**src/rtl/systolic_pkg.sv**
```systemverilog
// rtl/systolic_pkg.sv - shared types and constants for the 2x2 systolic operand feeder
package systolic_pkg;

    localparam int DATA_W_DEFAULT = 32;
    localparam int N              = 2;
    localparam int FEED_CYCLES    = 3;
    localparam int DRAIN_CYCLES   = 2;
    localparam int NUM_OPS        = 2 * N * N;

    localparam logic [1:0] FEED_LAST  = 2'(FEED_CYCLES - 1);
    localparam logic [1:0] DRAIN_LAST = 2'(DRAIN_CYCLES - 1);

    // Slot order inside an operand set: A row-major, then B row-major
    localparam int OP_A00 = 0;
    localparam int OP_A01 = 1;
    localparam int OP_A10 = 2;
    localparam int OP_A11 = 3;
    localparam int OP_B00 = 4;
    localparam int OP_B01 = 5;
    localparam int OP_B10 = 6;
    localparam int OP_B11 = 7;

    typedef enum logic [2:0] {
        ST_IDLE,
        ST_CLEAR,
        ST_FEED,
        ST_DRAIN,
        ST_DONE
    } feeder_state_t;

endpackage

```
**src/rtl/systolic_operand_buf.sv**
```systemverilog
// rtl/systolic_operand_buf.sv - eight-operand register set with load and synchronous clear
module systolic_operand_buf
    import systolic_pkg::*;
#(
    parameter int W = DATA_W_DEFAULT
) (
    input  logic                      clk,
    input  logic                      rst,
    input  logic                      load,
    input  logic                      clear,
    input  logic [NUM_OPS-1:0][W-1:0] d,
    output logic [NUM_OPS-1:0][W-1:0] q
);

    always_ff @(posedge clk or negedge rst) begin
        if (!rst) begin
            q <= '0;
        end else if (clear) begin
            q <= '0;
        end else if (load) begin
            q <= d;
        end
    end

endmodule

```
**src/rtl/systolic_feeder_2x2.sv**
```systemverilog
// rtl/systolic_feeder_2x2.sv - skewed A/B edge feeder for a 2x2 systolic array
// FEEDER_DOUBLE_BUF_EN adds a shadow operand set so back-to-back jobs overlap.
module systolic_feeder_2x2
    import systolic_pkg::*;
#(
    parameter int DATA_W = DATA_W_DEFAULT
) (
    input  logic              clk,
    input  logic              rst,
    input  logic              in_valid,
    output logic              in_ready,
    input  logic [DATA_W-1:0] a00,
    input  logic [DATA_W-1:0] a01,
    input  logic [DATA_W-1:0] a10,
    input  logic [DATA_W-1:0] a11,
    input  logic [DATA_W-1:0] b00,
    input  logic [DATA_W-1:0] b01,
    input  logic [DATA_W-1:0] b10,
    input  logic [DATA_W-1:0] b11,
    output logic [DATA_W-1:0] a_row0,
    output logic [DATA_W-1:0] a_row1,
    output logic [DATA_W-1:0] b_col0,
    output logic [DATA_W-1:0] b_col1,
    output logic              feed_valid,
    output logic              clear_acc,
    output logic              done
);

    feeder_state_t state, state_nxt;
    logic [1:0] k, k_nxt;

    logic [NUM_OPS-1:0][DATA_W-1:0] ops_in, act_d, act_q;
    logic accept, start, act_clear;
    logic [DATA_W-1:0] row0_nxt, row1_nxt, col0_nxt, col1_nxt;

    assign ops_in = {b11, b10, b01, b00, a11, a10, a01, a00};
    assign accept = in_valid && in_ready;

`ifdef FEEDER_DOUBLE_BUF_EN
    logic shd_full, to_shadow, shd_clear;
    logic [NUM_OPS-1:0][DATA_W-1:0] shd_q;

    // Anything accepted outside IDLE waits in the shadow until the active job ends
    assign in_ready  = !shd_full;
    assign to_shadow = accept && (state != ST_IDLE);
    assign start     = ((state == ST_IDLE) && (shd_full || accept)) ||
                       ((state == ST_DONE) && shd_full);
    assign act_d     = shd_full ? shd_q : ops_in;
    assign shd_clear = start && shd_full && !to_shadow;

    always_ff @(posedge clk or negedge rst) begin
        if (!rst) begin
            shd_full <= 1'b0;
        end else begin
            shd_full <= to_shadow || (shd_full && !start);
        end
    end

    systolic_operand_buf #(.W(DATA_W)) u_shadow (
        .clk   (clk),
        .rst   (rst),
        .load  (to_shadow),
        .clear (shd_clear),
        .d     (ops_in),
        .q     (shd_q)
    );
`else
    logic ready_q;

    assign in_ready = ready_q;
    assign start    = accept;
    assign act_d    = ops_in;

    always_ff @(posedge clk or negedge rst) begin
        if (!rst) begin
            ready_q <= 1'b1;
        end else begin
            ready_q <= (state_nxt == ST_IDLE);
        end
    end
`endif

    assign act_clear = (state == ST_DONE) && !start;

    systolic_operand_buf #(.W(DATA_W)) u_active (
        .clk   (clk),
        .rst   (rst),
        .load  (start),
        .clear (act_clear),
        .d     (act_d),
        .q     (act_q)
    );

    always_ff @(posedge clk or negedge rst) begin
        if (!rst) begin
            state <= ST_IDLE;
            k     <= '0;
        end else begin
            state <= state_nxt;
            k     <= k_nxt;
        end
    end

    always_comb begin
        state_nxt = state;
        k_nxt     = k;
        row0_nxt  = '0;
        row1_nxt  = '0;
        col0_nxt  = '0;
        col1_nxt  = '0;
        case (state)
            ST_IDLE:  if (start) state_nxt = ST_CLEAR;
            ST_CLEAR: begin
                state_nxt = ST_FEED;
                k_nxt     = '0;
            end
            ST_FEED: begin
                if (k == FEED_LAST) begin
                    state_nxt = ST_DRAIN;
                    k_nxt     = '0;
                end else begin
                    k_nxt = k + 2'd1;
                end
            end
            ST_DRAIN: begin
                if (k == DRAIN_LAST) begin
                    state_nxt = ST_DONE;
                    k_nxt     = '0;
                end else begin
                    k_nxt = k + 2'd1;
                end
            end
            ST_DONE:  state_nxt = start ? ST_CLEAR : ST_IDLE;
            default:  state_nxt = ST_IDLE;
        endcase
        // Lanes are precomputed for the upcoming cycle so every output is a flop
        if (state_nxt == ST_FEED) begin
            case (k_nxt)
                2'd0: begin
                    row0_nxt = act_q[OP_A00];
                    col0_nxt = act_q[OP_B00];
                end
                2'd1: begin
                    row0_nxt = act_q[OP_A01];
                    row1_nxt = act_q[OP_A10];
                    col0_nxt = act_q[OP_B10];
                    col1_nxt = act_q[OP_B01];
                end
                2'd2: begin
                    row1_nxt = act_q[OP_A11];
                    col1_nxt = act_q[OP_B11];
                end
                default: ;
            endcase
        end
    end

    always_ff @(posedge clk or negedge rst) begin
        if (!rst) begin
            a_row0     <= '0;
            a_row1     <= '0;
            b_col0     <= '0;
            b_col1     <= '0;
            feed_valid <= 1'b0;
            clear_acc  <= 1'b0;
            done       <= 1'b0;
        end else begin
            a_row0     <= row0_nxt;
            a_row1     <= row1_nxt;
            b_col0     <= col0_nxt;
            b_col1     <= col1_nxt;
            feed_valid <= (state_nxt == ST_FEED);
            clear_acc  <= (state_nxt == ST_CLEAR);
            done       <= (state_nxt == ST_DONE);
        end
    end

endmodule

```
**config.mk**
```make
export PLATFORM = ihp-sg13g2
export DESIGN_NAME = systolic_feeder_2x2
export DESIGN_NICKNAME = d
export VERILOG_FILES = /design/src/rtl/systolic_pkg.sv /design/src/rtl/systolic_operand_buf.sv /design/src/rtl/systolic_feeder_2x2.sv
export SDC_FILE = /design/constraint.sdc
export NUM_CORES = 1
export LEC_CHECK = 0
export ABC_AREA = 1
export BUFFER_PORTS_ARGS = -buffer_cell sg13g2_buf_2
export CORE_MARGIN = 24
export CORE_UTILIZATION = 30
export DETAILED_ROUTE_END_ITERATION = 16
export SYNTH_ARGS = -nofsm -noshare
export SYNTH_HDL_FRONTEND = slang
export SYNTH_SLANG_ARGS = --single-unit
```
**constraint.sdc**
```tcl
create_clock -name clk -period 2 [get_ports clk]
set_input_delay 0.1 -clock clk [delete_from_list [all_inputs] [get_ports clk]]
set_output_delay 0.1 -clock clk [all_outputs]
set_load 0.01 [all_outputs]
```
-- Word level (Yosys, flattened, before mapping)
Cells that the tools add are included.
- eq/ne operators: 11
- mux-type cells: 18
- add/sub/neg operators: 1
- reductions and logical operators: 7
- operators by type and width (operator ; number):
    $mux W256 ; 2
    $pmux W32 S2 ; 4
    $mux W32 ; 4
    $pmux W3 S5 ; 1
    $eq A3 B2 Y1 const B ; 3
    $mux W3 ; 3
    $eq A3 B1 Y1 const B ; 2
    $eq A3 B3 Y1 const B ; 2
    $logic_not A3 Y1 ; 2
    $pmux W2 S3 ; 1
    $eq A2 B1 Y1 const B ; 2
    $eq A2 B2 Y1 const B ; 2
    $mux W2 ; 2
    $add A2 B1 Y2 const B ; 1
    $logic_and A1 B1 Y1 ; 2
    $logic_not A2 Y1 ; 1
    $reduce_bool A2 Y1 ; 1
    $logic_not A1 Y1 ; 1
    $mux W1 ; 1
- register bits after elaboration: 393
- output and inout bits: 132
- bits of input ports: 259
- word-level logic and storage cells: 55

-- Longest topological paths before layout
Gate-level depths: netlist (run 1).
- word-level depth: 6
- depth in mapped cells: 10
- mapped depth without buffers: 7

-- Hierarchy
Synthesis (run 1) repeated with hierarchy kept, for this count alone.
- cell total of the unflattened synthesis: 1746
- area, all modules: 34729.4 um2
- modules (own cells, without submodules) (module ; cells each ; seq. area each (um2) ; area each (um2) ; instances):
    systolic_operand_buf ; 1112 ; 12541.1 ; 21836.3 ; 1
    systolic_feeder_2x2 ; 634 ; 6662.5 ; 12893.1 ; 1

-- Worst setup path before layout (run 1)
Ideal clock, no wire load.
- path type: reg-to-reg
- start point: reg, netlist name done
- end point: reg b_col1[10]
- setup time: 0.126 ns
- data arrival time: 0.907 ns
- required time: 1.874 ns
- cell stages (with the launch flop): 10
- slack: 0.967 ns
- period minus slack after synthesis: 1.033 ns
- path buffers: 3
- path through: dfrbpq_1 inv_1 o21ai_1 nand2_2 nor2b_1 buf_4 buf_16 buf_8 nand3_1 a21oi_1
- RTL lines (what ; RTL line ; source):
    end signal, assigned ; systolic_feeder_2x2.sv:171 ; b_col1 <= col1_nxt;
    end, declared ; systolic_feeder_2x2.sv:23 ; output logic [DATA_W-1:0] b_col1,

-- Worst setup path after layout (run 1)
- start point: reg k[1]
- end point: reg a_row1[7]
- cells in the longest elaborated chain, start to end: 6
- elaborated cells on any way between the ends: 14
- classes of those cells: add/sub (1); eq/ne (5); mux (8)
- RTL lines (what ; RTL line ; source):
    start, declared ; systolic_feeder_2x2.sv:30 ; logic [1:0] k, k_nxt;
    start signal, assigned ; systolic_feeder_2x2.sv:100 ; k <= k_nxt;
    $add A2 B1 Y2, or another cell as far along ; systolic_feeder_2x2.sv:122, systolic_feeder_2x2.sv:130 ;
    $mux W2, on equally long branches ; systolic_feeder_2x2.sv:126, systolic_feeder_2x2.sv:118 ;
    $pmux W2 S3 ; systolic_feeder_2x2.sv:111 ; case (state)
    $eq A2 B2 Y1 / $eq A2 B1 Y1 (equally long branches) ; systolic_feeder_2x2.sv:138 ; case (k_nxt)
    $pmux W32 S2 ; systolic_feeder_2x2.sv:138 ;
    $mux W32 * ; systolic_feeder_2x2.sv:137 ; if (state_nxt == ST_FEED) begin
    via row1_nxt[7] ; systolic_feeder_2x2.sv:34 ; logic [DATA_W-1:0] row0_nxt, row1_nxt, col0_nxt, col1_nxt;
    end signal, assigned ; systolic_feeder_2x2.sv:169 ; a_row1 <= row1_nxt;
    end, declared ; systolic_feeder_2x2.sv:21 ; output logic [DATA_W-1:0] a_row1,
The timed path passes the listed nets; every way through them passes the cells marked *.
A chain may end at the register's enable or synchronous reset.

==> impl_summary.log, run 1 <==
INFO  metric worst_clock_skew = 0.007973 ns
INFO  metric nWellTaps = 0
INFO  metric irDropWorstVdd = 11870 uV
INFO  metric detailed_place.area = 34470 um^2
INFO  metric die-height = 369.1 um
INFO  metric antenna_diodes = 0
INFO  metric worst_path_max_delay_cell = sg13g2_dfrbpq_1
INFO  metric synth.avg_cell_area = 18.01 um^2
INFO  metric grt_pass1_vias = 15750
INFO  metric drtAntennaViolNets = 0
INFO  metric synth-simple-area-share = 0.1428
INFO  metric most_frequent_cells_after_synthesis = sg13g2_dfrbpq_1 (392), sg13g2_inv_1 (266), sg13g2_nand2_1 (263)
INFO  metric synth_top_cell_by_area = sg13g2_dfrbpq_1
INFO  metric clock_transition_at_the_register_clock_pins_on_the_worst_setup_and_hold_paths_after_cts = 0.02 ns
INFO  metric dpl_worst_slack = 0.4280 ns
INFO  metric synth_ff_type = sg13g2_dfrbpq_1
INFO  metric drt-wirelength-per-cell = 31.93 um
INFO  metric synth.area.mux_share = 0
INFO  metric yosys.area_share.xor_xnor = 0
INFO  metric period_share = 0.7868
INFO  metric cp_data_arrival_time = 1.74 ns
INFO  metric globalplace.congestion = 0.5949
INFO  metric post-route-min-period = 1.574 ns
INFO  metric dpl.hpwl = 61750 um
INFO  metric setup_total_negative_slack = 0 ns
INFO  metric outcome = complete, no violations
INFO  metric crit_type = reg2reg
INFO  metric cts-htree-levels = 3
INFO  metric design.die.area = 136200 um^2
INFO  metric most_repeated_cell_in_the_gate_level_netlist_after_synthesis = sg13g2_dfrbpq_1
INFO  metric fp.dieW = 369.1 um
INFO  metric timing.max_cap.violations = 0
INFO  metric grt_usage = 0.07720
INFO  metric synth-seq-cells = 392
INFO  metric global_route.overflow_total = 0
INFO  metric nets = 2824
INFO  metric synth_compound_area_frac = 0.1138
INFO  metric viasPerCell = 5.772
INFO  metric ios = 391
INFO  metric hold_path.class = in2reg
INFO  metric synth_top_area_share = 0.6210
INFO  metric p_per_area = 757.9 nW/um^2
INFO  metric finalSetupViolCount = 0
INFO  metric synth-seq-area-share = 0.6210
INFO  metric port_buffers = 390
INFO  metric drc = 0
INFO  metric multiInputGateArea = 7936 um^2
INFO  metric layout.area.seq = 19200 um^2
INFO  metric floorplan.initialDensity = 0.3037
INFO  metric std_cell_rows = 84
INFO  metric worst_setup_path_start_kind = flip-flop
INFO  metric top_area_cells_in_the_synthesized_netlist = sg13g2_dfrbpq_1 (62%), sg13g2_nand3_1 (7.6%), sg13g2_o21ai_1 (7.6%)
INFO  metric synthesis.yosys.warnings = 1
INFO  metric synth.lib_cells_used.distinct = 21
INFO  metric cts_root_buf = sg13g2_buf_16
INFO  metric timing.critical_path.fanout_max = 8
INFO  metric final-instance-count-excl-fill = 2570
INFO  metric synth_comb_area_leader = simple AND/OR/NAND/NOR gates
INFO  metric final_layout_size_suffix_gt1_frac = 0.1996
INFO  metric numCtsBuffers = 58
INFO  metric insertion_delay = 0.30 ns
INFO  metric first_iter_violations = 838
INFO  metric placed_cells_incl_taps = 2254
INFO  metric global_route_wire_length_before_repair = 121000 um
INFO  metric cpPeakStageDelay = 0.22 ns
INFO  metric dr_total_vias = 14830
INFO  metric worst_slew_pin_slew = 0.3429 ns
INFO  metric max-slew-margin-rel = 0.8633
INFO  metric timing.fmax = 0.6355 GHz
INFO  metric number_of_antenna_violations_at_the_first_check_in_global_routing = 0
INFO  metric pins_over_their_fanout_limit = 0
INFO  metric postLayoutCellArea = 41510 um^2
INFO  metric fill_cells = 5992
INFO  metric nature_of_the_critical_path_endpoint = flip-flop
INFO  metric netlist_instances = 1717
INFO  metric synthToLayoutAreaGrowth = 34.24%
INFO  metric synth.cell_area = 30920 um^2
INFO  metric grt_start_max_net_pins = 9
INFO  metric setup_ws = 0.4265 ns
INFO  metric overall_routed_net_length = 82070 um
INFO  metric hold_violations = 0
INFO  metric core_region_area = 101800 um^2
INFO  metric slew_viol_final = 0
INFO  metric cp.buffers_inverters = 4
INFO  metric worst_ep_required_time = 2.16 ns
INFO  metric numClockSinks = 392
INFO  metric critical_path.top_delay_family = buffers and inverters
INFO  metric holdWs = 0.03781 ns
INFO  metric max-clock-path-buffers = 3
INFO  metric drt_pre_antenna_iters = 5
INFO  metric worst_path_most_repeated_cell = sg13g2_buf_1
INFO  metric setup_repair_after_global_routing_missed_its_margin = no
INFO  metric synth_nets = 1976
INFO  metric cts_tree = done
INFO  metric p_leak = 4.119 uW
INFO  metric timing.critical_path.cells = inv_1 > nor2_1 > nand2b_1 > nand3_1 > buf_1 > buf_1 > buf_1 > nand3_1 > a21oi_1
==> kinds of logic (layout without fill, tap and decap cells) <==
group / Yosys count / count (layout)
AND/OR/NAND/NOR: 538 / 538
buffers and inverters: 399 / 1252
flip-flops: 392 / 392
AO/OA/AOI/OAI: 388 / 388
==> final cells by class <==
type | count | area share
clock buffer | 65 | 0.07102
multi-input combinational | 926 | 0.1912
sequential | 392 | 0.4626
timing repair buffer | 920 | 0.2402
inverter | 267 | 0.03505
==> tightest hold or removal path: stages <==
cell            delay, ns
sg13g2_buf_2         0.07
sg13g2_inv_1         0.06
sg13g2_o21ai_1       0.07
==> final timing paths <==
check                                           start  slack [ns]  depth (start not counted)                    endpoint
max reg2reg                            k[1]$_DFF_PN0_        0.43                          9         a_row1[7]$_DFF_PN0_
min                                            a10[2]        0.04                          3  u_active.q[66]$_DFFE_PN0P_
min in group asynchronous                         rst        0.18                          2  u_active.q[88]$_DFFE_PN0P_
min reg2reg                u_active.q[60]$_DFFE_PN0P_        0.29                          2  u_active.q[60]$_DFFE_PN0P_
max in group asynchronous                         rst        1.13                          5        b_col1[18]$_DFF_PN0_
max                                    k[1]$_DFF_PN0_        0.43                          9         a_row1[7]$_DFF_PN0_
==> routing by layer <==
metal	wire (um)	GRT usage
Metal3	36280	0.1231
Metal2	43570	0.1900
Metal4	2216	0.002435
Metal5	8	0
==> through the flow <==
| stage | utilization | power [uW] |
|---|---|---|
| final | 0.4078 | 31460 |
| after global placement | 0.3385 | 23850 |
| after global routing | 0.4078 | 32990 |
| after CTS | 0.4076 | 31540 |
| after floorplan | - | 22580 |
| after detailed placement | 0.3385 | 24070 |
==> flip-flops by register name (all words and copies together) (netlist names) <==
name	flops
clear_acc	1
done	1
a_row1	32
u_active.q	256
state	2
a_row0	32
in_ready	1
b_col0	32
k	2
feed_valid	1
b_col1	32
==> layout by cell type, fill, tap and decap left out, drive strengths merged <==
master,Yosys,routed
a21oi,130,130
and2,1,1
buf,132,734
dfrbpq,392,392
dlygate4sd3,0,251
inv,267,267
nand2,266,266
nand2b,2,2
nand3,258,258
nor2,6,6
nor2b,3,3
nor3,1,1
nor4,1,1
o21ai,258,258
==> repair_timing <==
action,CTS,global route
hold endpoints to repair,250,1
setup buffers,0,0
gates resized for setup,0,0
endpoints found under the setup margin,0,0
hold buffers,250,1
==> where the power goes <==
| part | internal (uW) | switching, uW |
|---|---|---|
| Combinational | 3250 | 5210 |
| Sequential | 14900 | 965 |
| Clock | 4720 | 2400 |
Note: power is estimated with default switching activity, not from simulation.
==> run 2: changes to the inputs <==
clock period = 1.3 ns   (was 2 ns; I/O delays follow)
==> impl_summary.log, run 2 (synthesized netlist as in run 1, its figures left out) <==
INFO  metric fp.dieW = 369.1 um (unchanged)
INFO  metric clk_pwr_share = 0.214 (was 0.226)
INFO  metric grt_usage = 0.07913 (was 0.07720)
INFO  metric setup_total_negative_slack = 0 ns (unchanged)
INFO  metric cellInternalPower = 37200 uW (was 22890 uW)
INFO  metric nWellTaps = 0 (unchanged)
INFO  metric p_leak = 4.084 uW (was 4.119 uW)
INFO  metric number_of_antenna_violations_at_the_first_check_in_global_routing = 0 (unchanged)
INFO  metric floorplan.initialDensity = 0.3037 (unchanged)
INFO  metric drt-wirelength-per-cell = 32.16 um (was 31.93 um)
INFO  metric first_iter_violations = 696 (was 838)
INFO  metric registers.top_by_ff_count = u_active.q (unchanged)
INFO  metric dr_total_vias = 15130 (was 14830)
INFO  metric numClockSinks = 392 (unchanged)
INFO  metric final_cell_mix = sg13g2_buf_2 (465), sg13g2_dfrbpq_1 (387), sg13g2_inv_1 (264) (was sg13g2_buf_2 (421), sg13g2_dfrbpq_1 (392), sg13g2_inv_1 (266))
INFO  metric max-clock-path-buffers = 3 (unchanged)
INFO  metric dpl_worst_slack = -0.1685 ns (was 0.4280 ns)
INFO  metric postLayoutCellArea = 42760 um^2 (was 41510 um^2)
INFO  metric nets = 2866 (was 2824)
INFO  metric largest_register_ffs = 256 (unchanged)
INFO  metric grt_pass1_vias = 16230 (was 15750)
INFO  metric drt_pre_antenna_iters = 4 (was 5)
INFO  metric clock_transition_at_the_register_clock_pins_on_the_worst_setup_and_hold_paths_after_cts = 0.03 ns (was 0.02 ns)
INFO  metric slew_viol_final = 0 (unchanged)
INFO  metric overall_routed_net_length = 84000 um (was 82070 um)
INFO  metric cp_data_arrival_time = 1.39 ns (was 1.74 ns)
INFO  metric period_share = 0.9457 (was 0.7868)
INFO  metric std_cell_rows = 84 (unchanged)
INFO  metric pins_over_their_fanout_limit = 0 (unchanged)
INFO  metric design.die.area = 136200 um^2 (unchanged)
INFO  metric globalplace.congestion = 0.5912 (was 0.5949)
INFO  metric p_per_area = 1187 nW/um^2 (was 757.9 nW/um^2)
INFO  metric post-route-min-period = 1.229 ns (was 1.574 ns)
INFO  metric finalSetupViolCount = 0 (unchanged)
INFO  metric portion_of_total_power_attributed_to_sequential_cells = 0.484 (was 0.505)
INFO  metric grt_start_max_net_pins = 9 (unchanged)
INFO  metric dpl.hpwl = 63250 um (was 61750 um)
INFO  metric worst_clock_skew = 0.006722 ns (was 0.007973 ns)
INFO  metric synthToLayoutAreaGrowth = 38.26% (was 34.24%)
INFO  metric setup_repair_after_global_routing_missed_its_margin = yes (was no)
INFO  metric final_layout_size_suffix_gt1_frac = 0.2416 (was 0.1996)
INFO  metric pwr-share-comb = 0.302 (was 0.269)
INFO  metric setup_ws = 0.07060 ns (was 0.4265 ns)
INFO  metric max-slew-margin-rel = 0.9031 (was 0.8633)
INFO  metric worst_slew_pin_slew = 0.2429 ns (was 0.3429 ns)
INFO  metric core_region_area = 101800 um^2 (unchanged)
INFO  metric viasPerCell = 5.791 (was 5.772)
INFO  metric cts-htree-levels = 3 (unchanged)
INFO  metric global_route.overflow_total = 0 (unchanged)
INFO  metric hold_path.class = in2reg (unchanged)
INFO  metric outcome = complete, no violations (unchanged)
INFO  metric irDropWorstVdd = 13070 uV (was 11870 uV)
INFO  metric antenna_diodes = 0 (unchanged)
INFO  metric ios = 391 (unchanged)
INFO  metric fill_cells = 5872 (was 5992)
INFO  metric crit_type = reg2reg (unchanged)
INFO  metric cts_tree = done (unchanged)
INFO  metric die-height = 369.1 um (unchanged)
INFO  metric insertion_delay = 0.29 ns (was 0.30 ns)
INFO  metric cts_root_buf = sg13g2_buf_16 (unchanged)
INFO  metric port_buffers = 390 (unchanged)
INFO  metric worst_setup_path_start_kind = flip-flop (unchanged)
INFO  metric global_route_wire_length_before_repair = 124700 um (was 121000 um)
INFO  metric numCtsBuffers = 58 (unchanged)
INFO  metric nature_of_the_critical_path_endpoint = flip-flop (unchanged)
INFO  metric timing.critical_path.fanout_max = 8 (unchanged)
INFO  metric detailed_place.area = 35370 um^2 (was 34470 um^2)
INFO  metric hold_violations = 0 (unchanged)
INFO  metric timing.max_cap.violations = 0 (unchanged)
INFO  metric drc = 0 (unchanged)
INFO  metric power_switching = 13550 uW (was 8565 uW)
INFO  metric worst_ep_required_time = 1.46 ns (was 2.16 ns)
INFO  metric swShare = 0.2670 (was 0.2722)
INFO  metric mostFrequentLayoutCell = sg13g2_buf_2 (unchanged)
INFO  metric timing.fmax = 0.8134 GHz (was 0.6355 GHz)
INFO  metric drtAntennaViolNets = 0 (unchanged)
INFO  metric holdWs = 0.04876 ns (was 0.03781 ns)
==> run 2: worst paths after layout <==
| kind | slack, ns | start | to | depth (start not counted) |
|---|---|---|---|---|
| max | 0.07 | state[1]$_DFF_PN0_ | a_row0[28]$_DFF_PN0_ | 9 |
| min | 0.05 | a11[30] | u_active.q[126]$_DFFE_PN0P_ | 3 |
| max reg2reg | 0.07 | state[1]$_DFF_PN0_ | a_row0[28]$_DFF_PN0_ | 9 |
| min reg2reg | 0.29 | u_active.q[242]$_DFFE_PN0P_ | u_active.q[242]$_DFFE_PN0P_ | 2 |
| max in group asynchronous | 0.67 | rst | u_active.q[84]$_DFFE_PN0P_ | 3 |
| min in group asynchronous | 0.11 | rst | u_active.q[211]$_DFFE_PN0P_ | 1 |
==> run 2: through the flow <==
stage          cells    util  power [uW]
2_1_floorplan   1717       -       34730
3_3_place_gp    2286  0.3473       38470
3_5_place_dp    2288  0.3474       38900
4_1_cts         2609  0.4179       50440
5_1_grt         2612  0.4200       53160
6_report        2612  0.4200       50750
==> run 2: critical path, stage by stage (launching register included) <==
cell             delay (ns)
sg13g2_dfrbpq_2        0.21
sg13g2_nor2_2          0.11
sg13g2_nor2_2          0.06
sg13g2_nand2_2         0.04
sg13g2_nor2b_2         0.14
sg13g2_buf_8           0.11
sg13g2_buf_1           0.09
sg13g2_buf_2           0.13
sg13g2_nand3_1         0.11
sg13g2_a21oi_1         0.08
==> run 2: layout make-up <==
type / instances / area (um^2) / share of cell area
clock buffers: 65 / 2948 / 0.06896
inverters: 267 / 1459 / 0.03412
multi-input cells: 926 / 7991 / 0.1869
flip-flops and latches: 392 / 19210 / 0.4494
repair buffers: 962 / 11150 / 0.2607
==> run 2: what timing repair did <==
item | 4_1_cts | 5_1_grt
hold endpoints to repair | 255 | 0
endpoints found under the setup margin | 79 | 241
setup buffers | 1 | 3
resized for setup | 13 | 45
pin swaps | 0 | 13
hold buffers | 255 | 0
==> run 2: power by group through the flow <==
| stage | combinational (uW) | clock [uW] | sequential, uW |
|---|---|---|---|
| final | 15300 | 10900 | 24500 |
| after global routing | 16900 | 11400 | 24900 |
| after CTS | 14900 | 11000 | 24500 |
| after detailed placement | 14200 | 0 | 24700 |
| after global placement | 13900 | 0 | 24600 |
| after floorplan | 10500 | 0 | 24200 |
==> run 2: metal layers <==
| layer | routed length (um) | GRT usage | vias up |
|---|---|---|---|
| Metal5 | 21 | 0 | - |
| Metal4 | 2185 | 0.002096 | 3 |
| Metal3 | 37060 | 0.1261 | 318 |
| Metal2 | 44730 | 0.1952 | 7158 |
| Metal1 | - | - | 7646 |
==> run 3: changes to the inputs <==
RECOVER_POWER = 100   (was unset)
SETUP_SLACK_MARGIN = 0.15   (was unset)
==> impl_summary.log, run 3 (synthesized netlist as in run 1, its figures left out) <==
INFO  metric drt_pre_antenna_iters = 5 (was 4)
INFO  metric postLayoutCellArea = 46120 um^2 (was 42760 um^2)
INFO  metric fin_util = 0.4530 (was 0.4200)
INFO  metric setup_total_negative_slack = 0 ns (unchanged)
INFO  metric number_of_antenna_violations_at_the_first_check_in_global_routing = 0 (unchanged)
INFO  metric outcome = complete, no violations (unchanged)
INFO  metric post-route-min-period = 1.236 ns (was 1.229 ns)
INFO  metric drt-wirelength-per-cell = 32.69 um (was 32.16 um)
INFO  metric grt_pass1_vias = 16310 (was 16230)
INFO  metric drc = 0 (unchanged)
INFO  metric clock_transition_at_the_register_clock_pins_on_the_worst_setup_and_hold_paths_after_cts = 0.03 ns (about the same)
INFO  metric viasPerCell = 5.800 (was 5.791)
INFO  metric core_region_area = 101800 um^2 (unchanged)
INFO  metric crit_type = reg2reg (unchanged)
INFO  metric design.die.area = 136200 um^2 (unchanged)
INFO  metric timing.critical_path.fanout_max = 8 (unchanged)
INFO  metric p_leak = 3.970 uW (was 4.084 uW)
INFO  metric pins_over_their_fanout_limit = 0 (unchanged)
INFO  metric globalplace.congestion = 0.5912 (unchanged)
INFO  metric max-slew-margin-rel = 0.8655 (was 0.9031)
INFO  metric nets = 2911 (was 2866)
INFO  metric dr_total_vias = 15410 (was 15130)
INFO  metric final_layout_size_suffix_gt1_frac = 0.2921 (was 0.2416)
INFO  metric p_per_area = 1226 nW/um^2 (was 1187 nW/um^2)
INFO  metric worst_ep_required_time = 1.45 ns (was 1.46 ns)
INFO  metric antenna_diodes = 0 (unchanged)
INFO  metric timing.max_cap.violations = 0 (unchanged)
INFO  metric placed_cells_incl_taps = 2288 (unchanged)
INFO  metric period_share = 0.9506 (was 0.9457)
INFO  metric timing.fmax = 0.8092 GHz (was 0.8134 GHz)
INFO  metric worst_slew_pin_slew = 0.3372 ns (was 0.2429 ns)
INFO  metric port_buffers = 390 (unchanged)
INFO  metric detailed_place.area = 35370 um^2 (unchanged)
INFO  metric die-height = 369.1 um (unchanged)
INFO  metric hold_violations = 0 (unchanged)
INFO  metric cts-htree-levels = 3 (unchanged)
INFO  metric slew_viol_final = 0 (unchanged)
INFO  metric cp_data_arrival_time = 1.39 ns (about the same)
INFO  metric dpl.hpwl = 63250 um (unchanged)
INFO  metric final_cell_mix = sg13g2_buf_2 (429), sg13g2_dfrbpq_1 (387), sg13g2_inv_1 (261) (was sg13g2_buf_2 (465), sg13g2_dfrbpq_1 (387), sg13g2_inv_1 (264))
INFO  metric grt_usage = 0.07982 (was 0.07913)
INFO  metric min_delay_path_depth = 3 (unchanged)
INFO  metric metal4_track_demand_over_resource = 0.001757 (was 0.002096)
INFO  metric numClockSinks = 392 (unchanged)
INFO  metric worst_clock_skew = 0.007789 ns (was 0.006722 ns)
INFO  metric gr-max-usage-layer = Metal2 (unchanged)
INFO  metric grt_start_max_net_pins = 9 (unchanged)
INFO  metric fill_cells = 5620 (was 5872)
INFO  metric irDropWorstVdd = 18370 uV (was 13070 uV)
INFO  metric floorplan.initialDensity = 0.3037 (unchanged)
INFO  metric first_iter_violations = 916 (was 696)
INFO  metric max-clock-path-buffers = 3 (unchanged)
INFO  metric synthToLayoutAreaGrowth = 49.13% (was 38.26%)
INFO  metric global_route_wire_length_before_repair = 125900 um (was 124700 um)
INFO  metric std_cell_rows = 84 (unchanged)
INFO  metric final-instance-count-excl-fill = 2657 (was 2612)
INFO  metric hold_path.class = in2reg (unchanged)
INFO  metric setup_repair_after_global_routing_missed_its_margin = yes (unchanged)
INFO  metric cts_tree = done (unchanged)
INFO  metric fp.dieW = 369.1 um (unchanged)
INFO  metric overall_routed_net_length = 86850 um (was 84000 um)
INFO  metric insertion_delay = 0.29 ns (about the same)
INFO  metric numCtsBuffers = 58 (unchanged)
INFO  metric ios = 391 (unchanged)
INFO  metric mostFrequentLayoutCell = sg13g2_buf_2 (unchanged)
INFO  metric global_route.overflow_total = 0 (unchanged)
INFO  metric totalPowerFinal = 56530 uW (was 50750 uW)
INFO  metric registers.top_by_ff_count = u_active.q (unchanged)
INFO  metric nature_of_the_critical_path_endpoint = flip-flop (unchanged)
INFO  metric nWellTaps = 0 (unchanged)
INFO  metric largest_register_ffs = 256 (unchanged)
INFO  metric groute.layer.metal2.usage = 0.1980 (was 0.1952)
INFO  metric drtAntennaViolNets = 0 (unchanged)
INFO  metric cts_root_buf = sg13g2_buf_16 (unchanged)
INFO  metric worst_setup_path_start_kind = flip-flop (unchanged)
INFO  metric finalSetupViolCount = 0 (unchanged)
INFO  metric metal3_usage = 0.1266 (was 0.1261)
INFO  metric ff2ff_path_depth = 10 (was 9)
run 3: changes by cell type in the layout (fill, tap and decap cells not counted), sizes merged:
| cell | before | now |
|---|---|---|
| buf | 772 | 817 |
run 3: final timing paths:
check / endpoint / startpoint / slack (ns)
worst max-delay path: a_row1[14]$_DFF_PN0_ / done$_DFF_PN0_ / 0.06
max in group asynchronous: u_active.q[162]$_DFFE_PN0P_ / rst / 0.24
worst min register to register: u_active.q[75]$_DFFE_PN0P_ / u_active.q[75]$_DFFE_PN0P_ / 0.29
worst max register to register: a_row1[14]$_DFF_PN0_ / done$_DFF_PN0_ / 0.06
min in group asynchronous: u_active.q[211]$_DFFE_PN0P_ / rst / 0.24
worst min-delay path: u_active.q[126]$_DFFE_PN0P_ / a11[30] / 0.04
run 3: what timing repair did:
| action | 4_1_cts | 5_1_grt |
|---|---|---|
| cloned | 0 | 0 |
| gates resized for setup | 170 | 260 |
| endpoints found under the hold margin | 255 | 0 |
| setup buffers | 15 | 34 |
| pin swaps | 44 | 78 |
| setup endpoints to repair | 317 | 325 |
| hold buffers | 255 | 0 |
run 3: layout make-up:
type / instances / area (um^2) / share of cell area
inverters: 267 / 1464 / 0.03175
repair buffers: 1007 / 14180 / 0.3074
clock buffers: 65 / 2948 / 0.06393
flip-flops and latches: 392 / 19210 / 0.4166
multi-input cells: 926 / 8315 / 0.1803
run 3: power breakdown:
part,internal (uW),switching [uW],total [uW]
clock network,7260,3630,10900
registers,23000,1710,24700
logic,11500,9470,21000
total,41700,14800,56500
run 3: stage by stage:
step                worst slack, ns  hold WS [ns]
floorplan                    0.2670        0.1620
global placement          -0.004871        0.2400
detailed placement          -0.1685        0.2408
CTS                         0.06194       0.01539
global route               -0.02903       0.01647
finish                      0.06428       0.03784
run 3: worst max-delay path: stages, from the launching register on:
cell and delay, ns:
sg13g2_dfrbpq_2 0.20, sg13g2_buf_1 0.07, sg13g2_nor3_1 0.13, sg13g2_nand2_1 0.10, sg13g2_nand3_1 0.07, sg13g2_buf_8 0.10
sg13g2_buf_1 0.07, sg13g2_buf_4 0.10, sg13g2_buf_8 0.08, sg13g2_nand3_1 0.08, sg13g2_a21oi_1 0.10
run 3: layer usage:
layer | routed length, um | vias up
Metal1 | - | 7752
Metal2 | 47100 | 7326
Metal5 | 0 | -
Metal3 | 37590 | 333
Metal4 | 2157 | 0
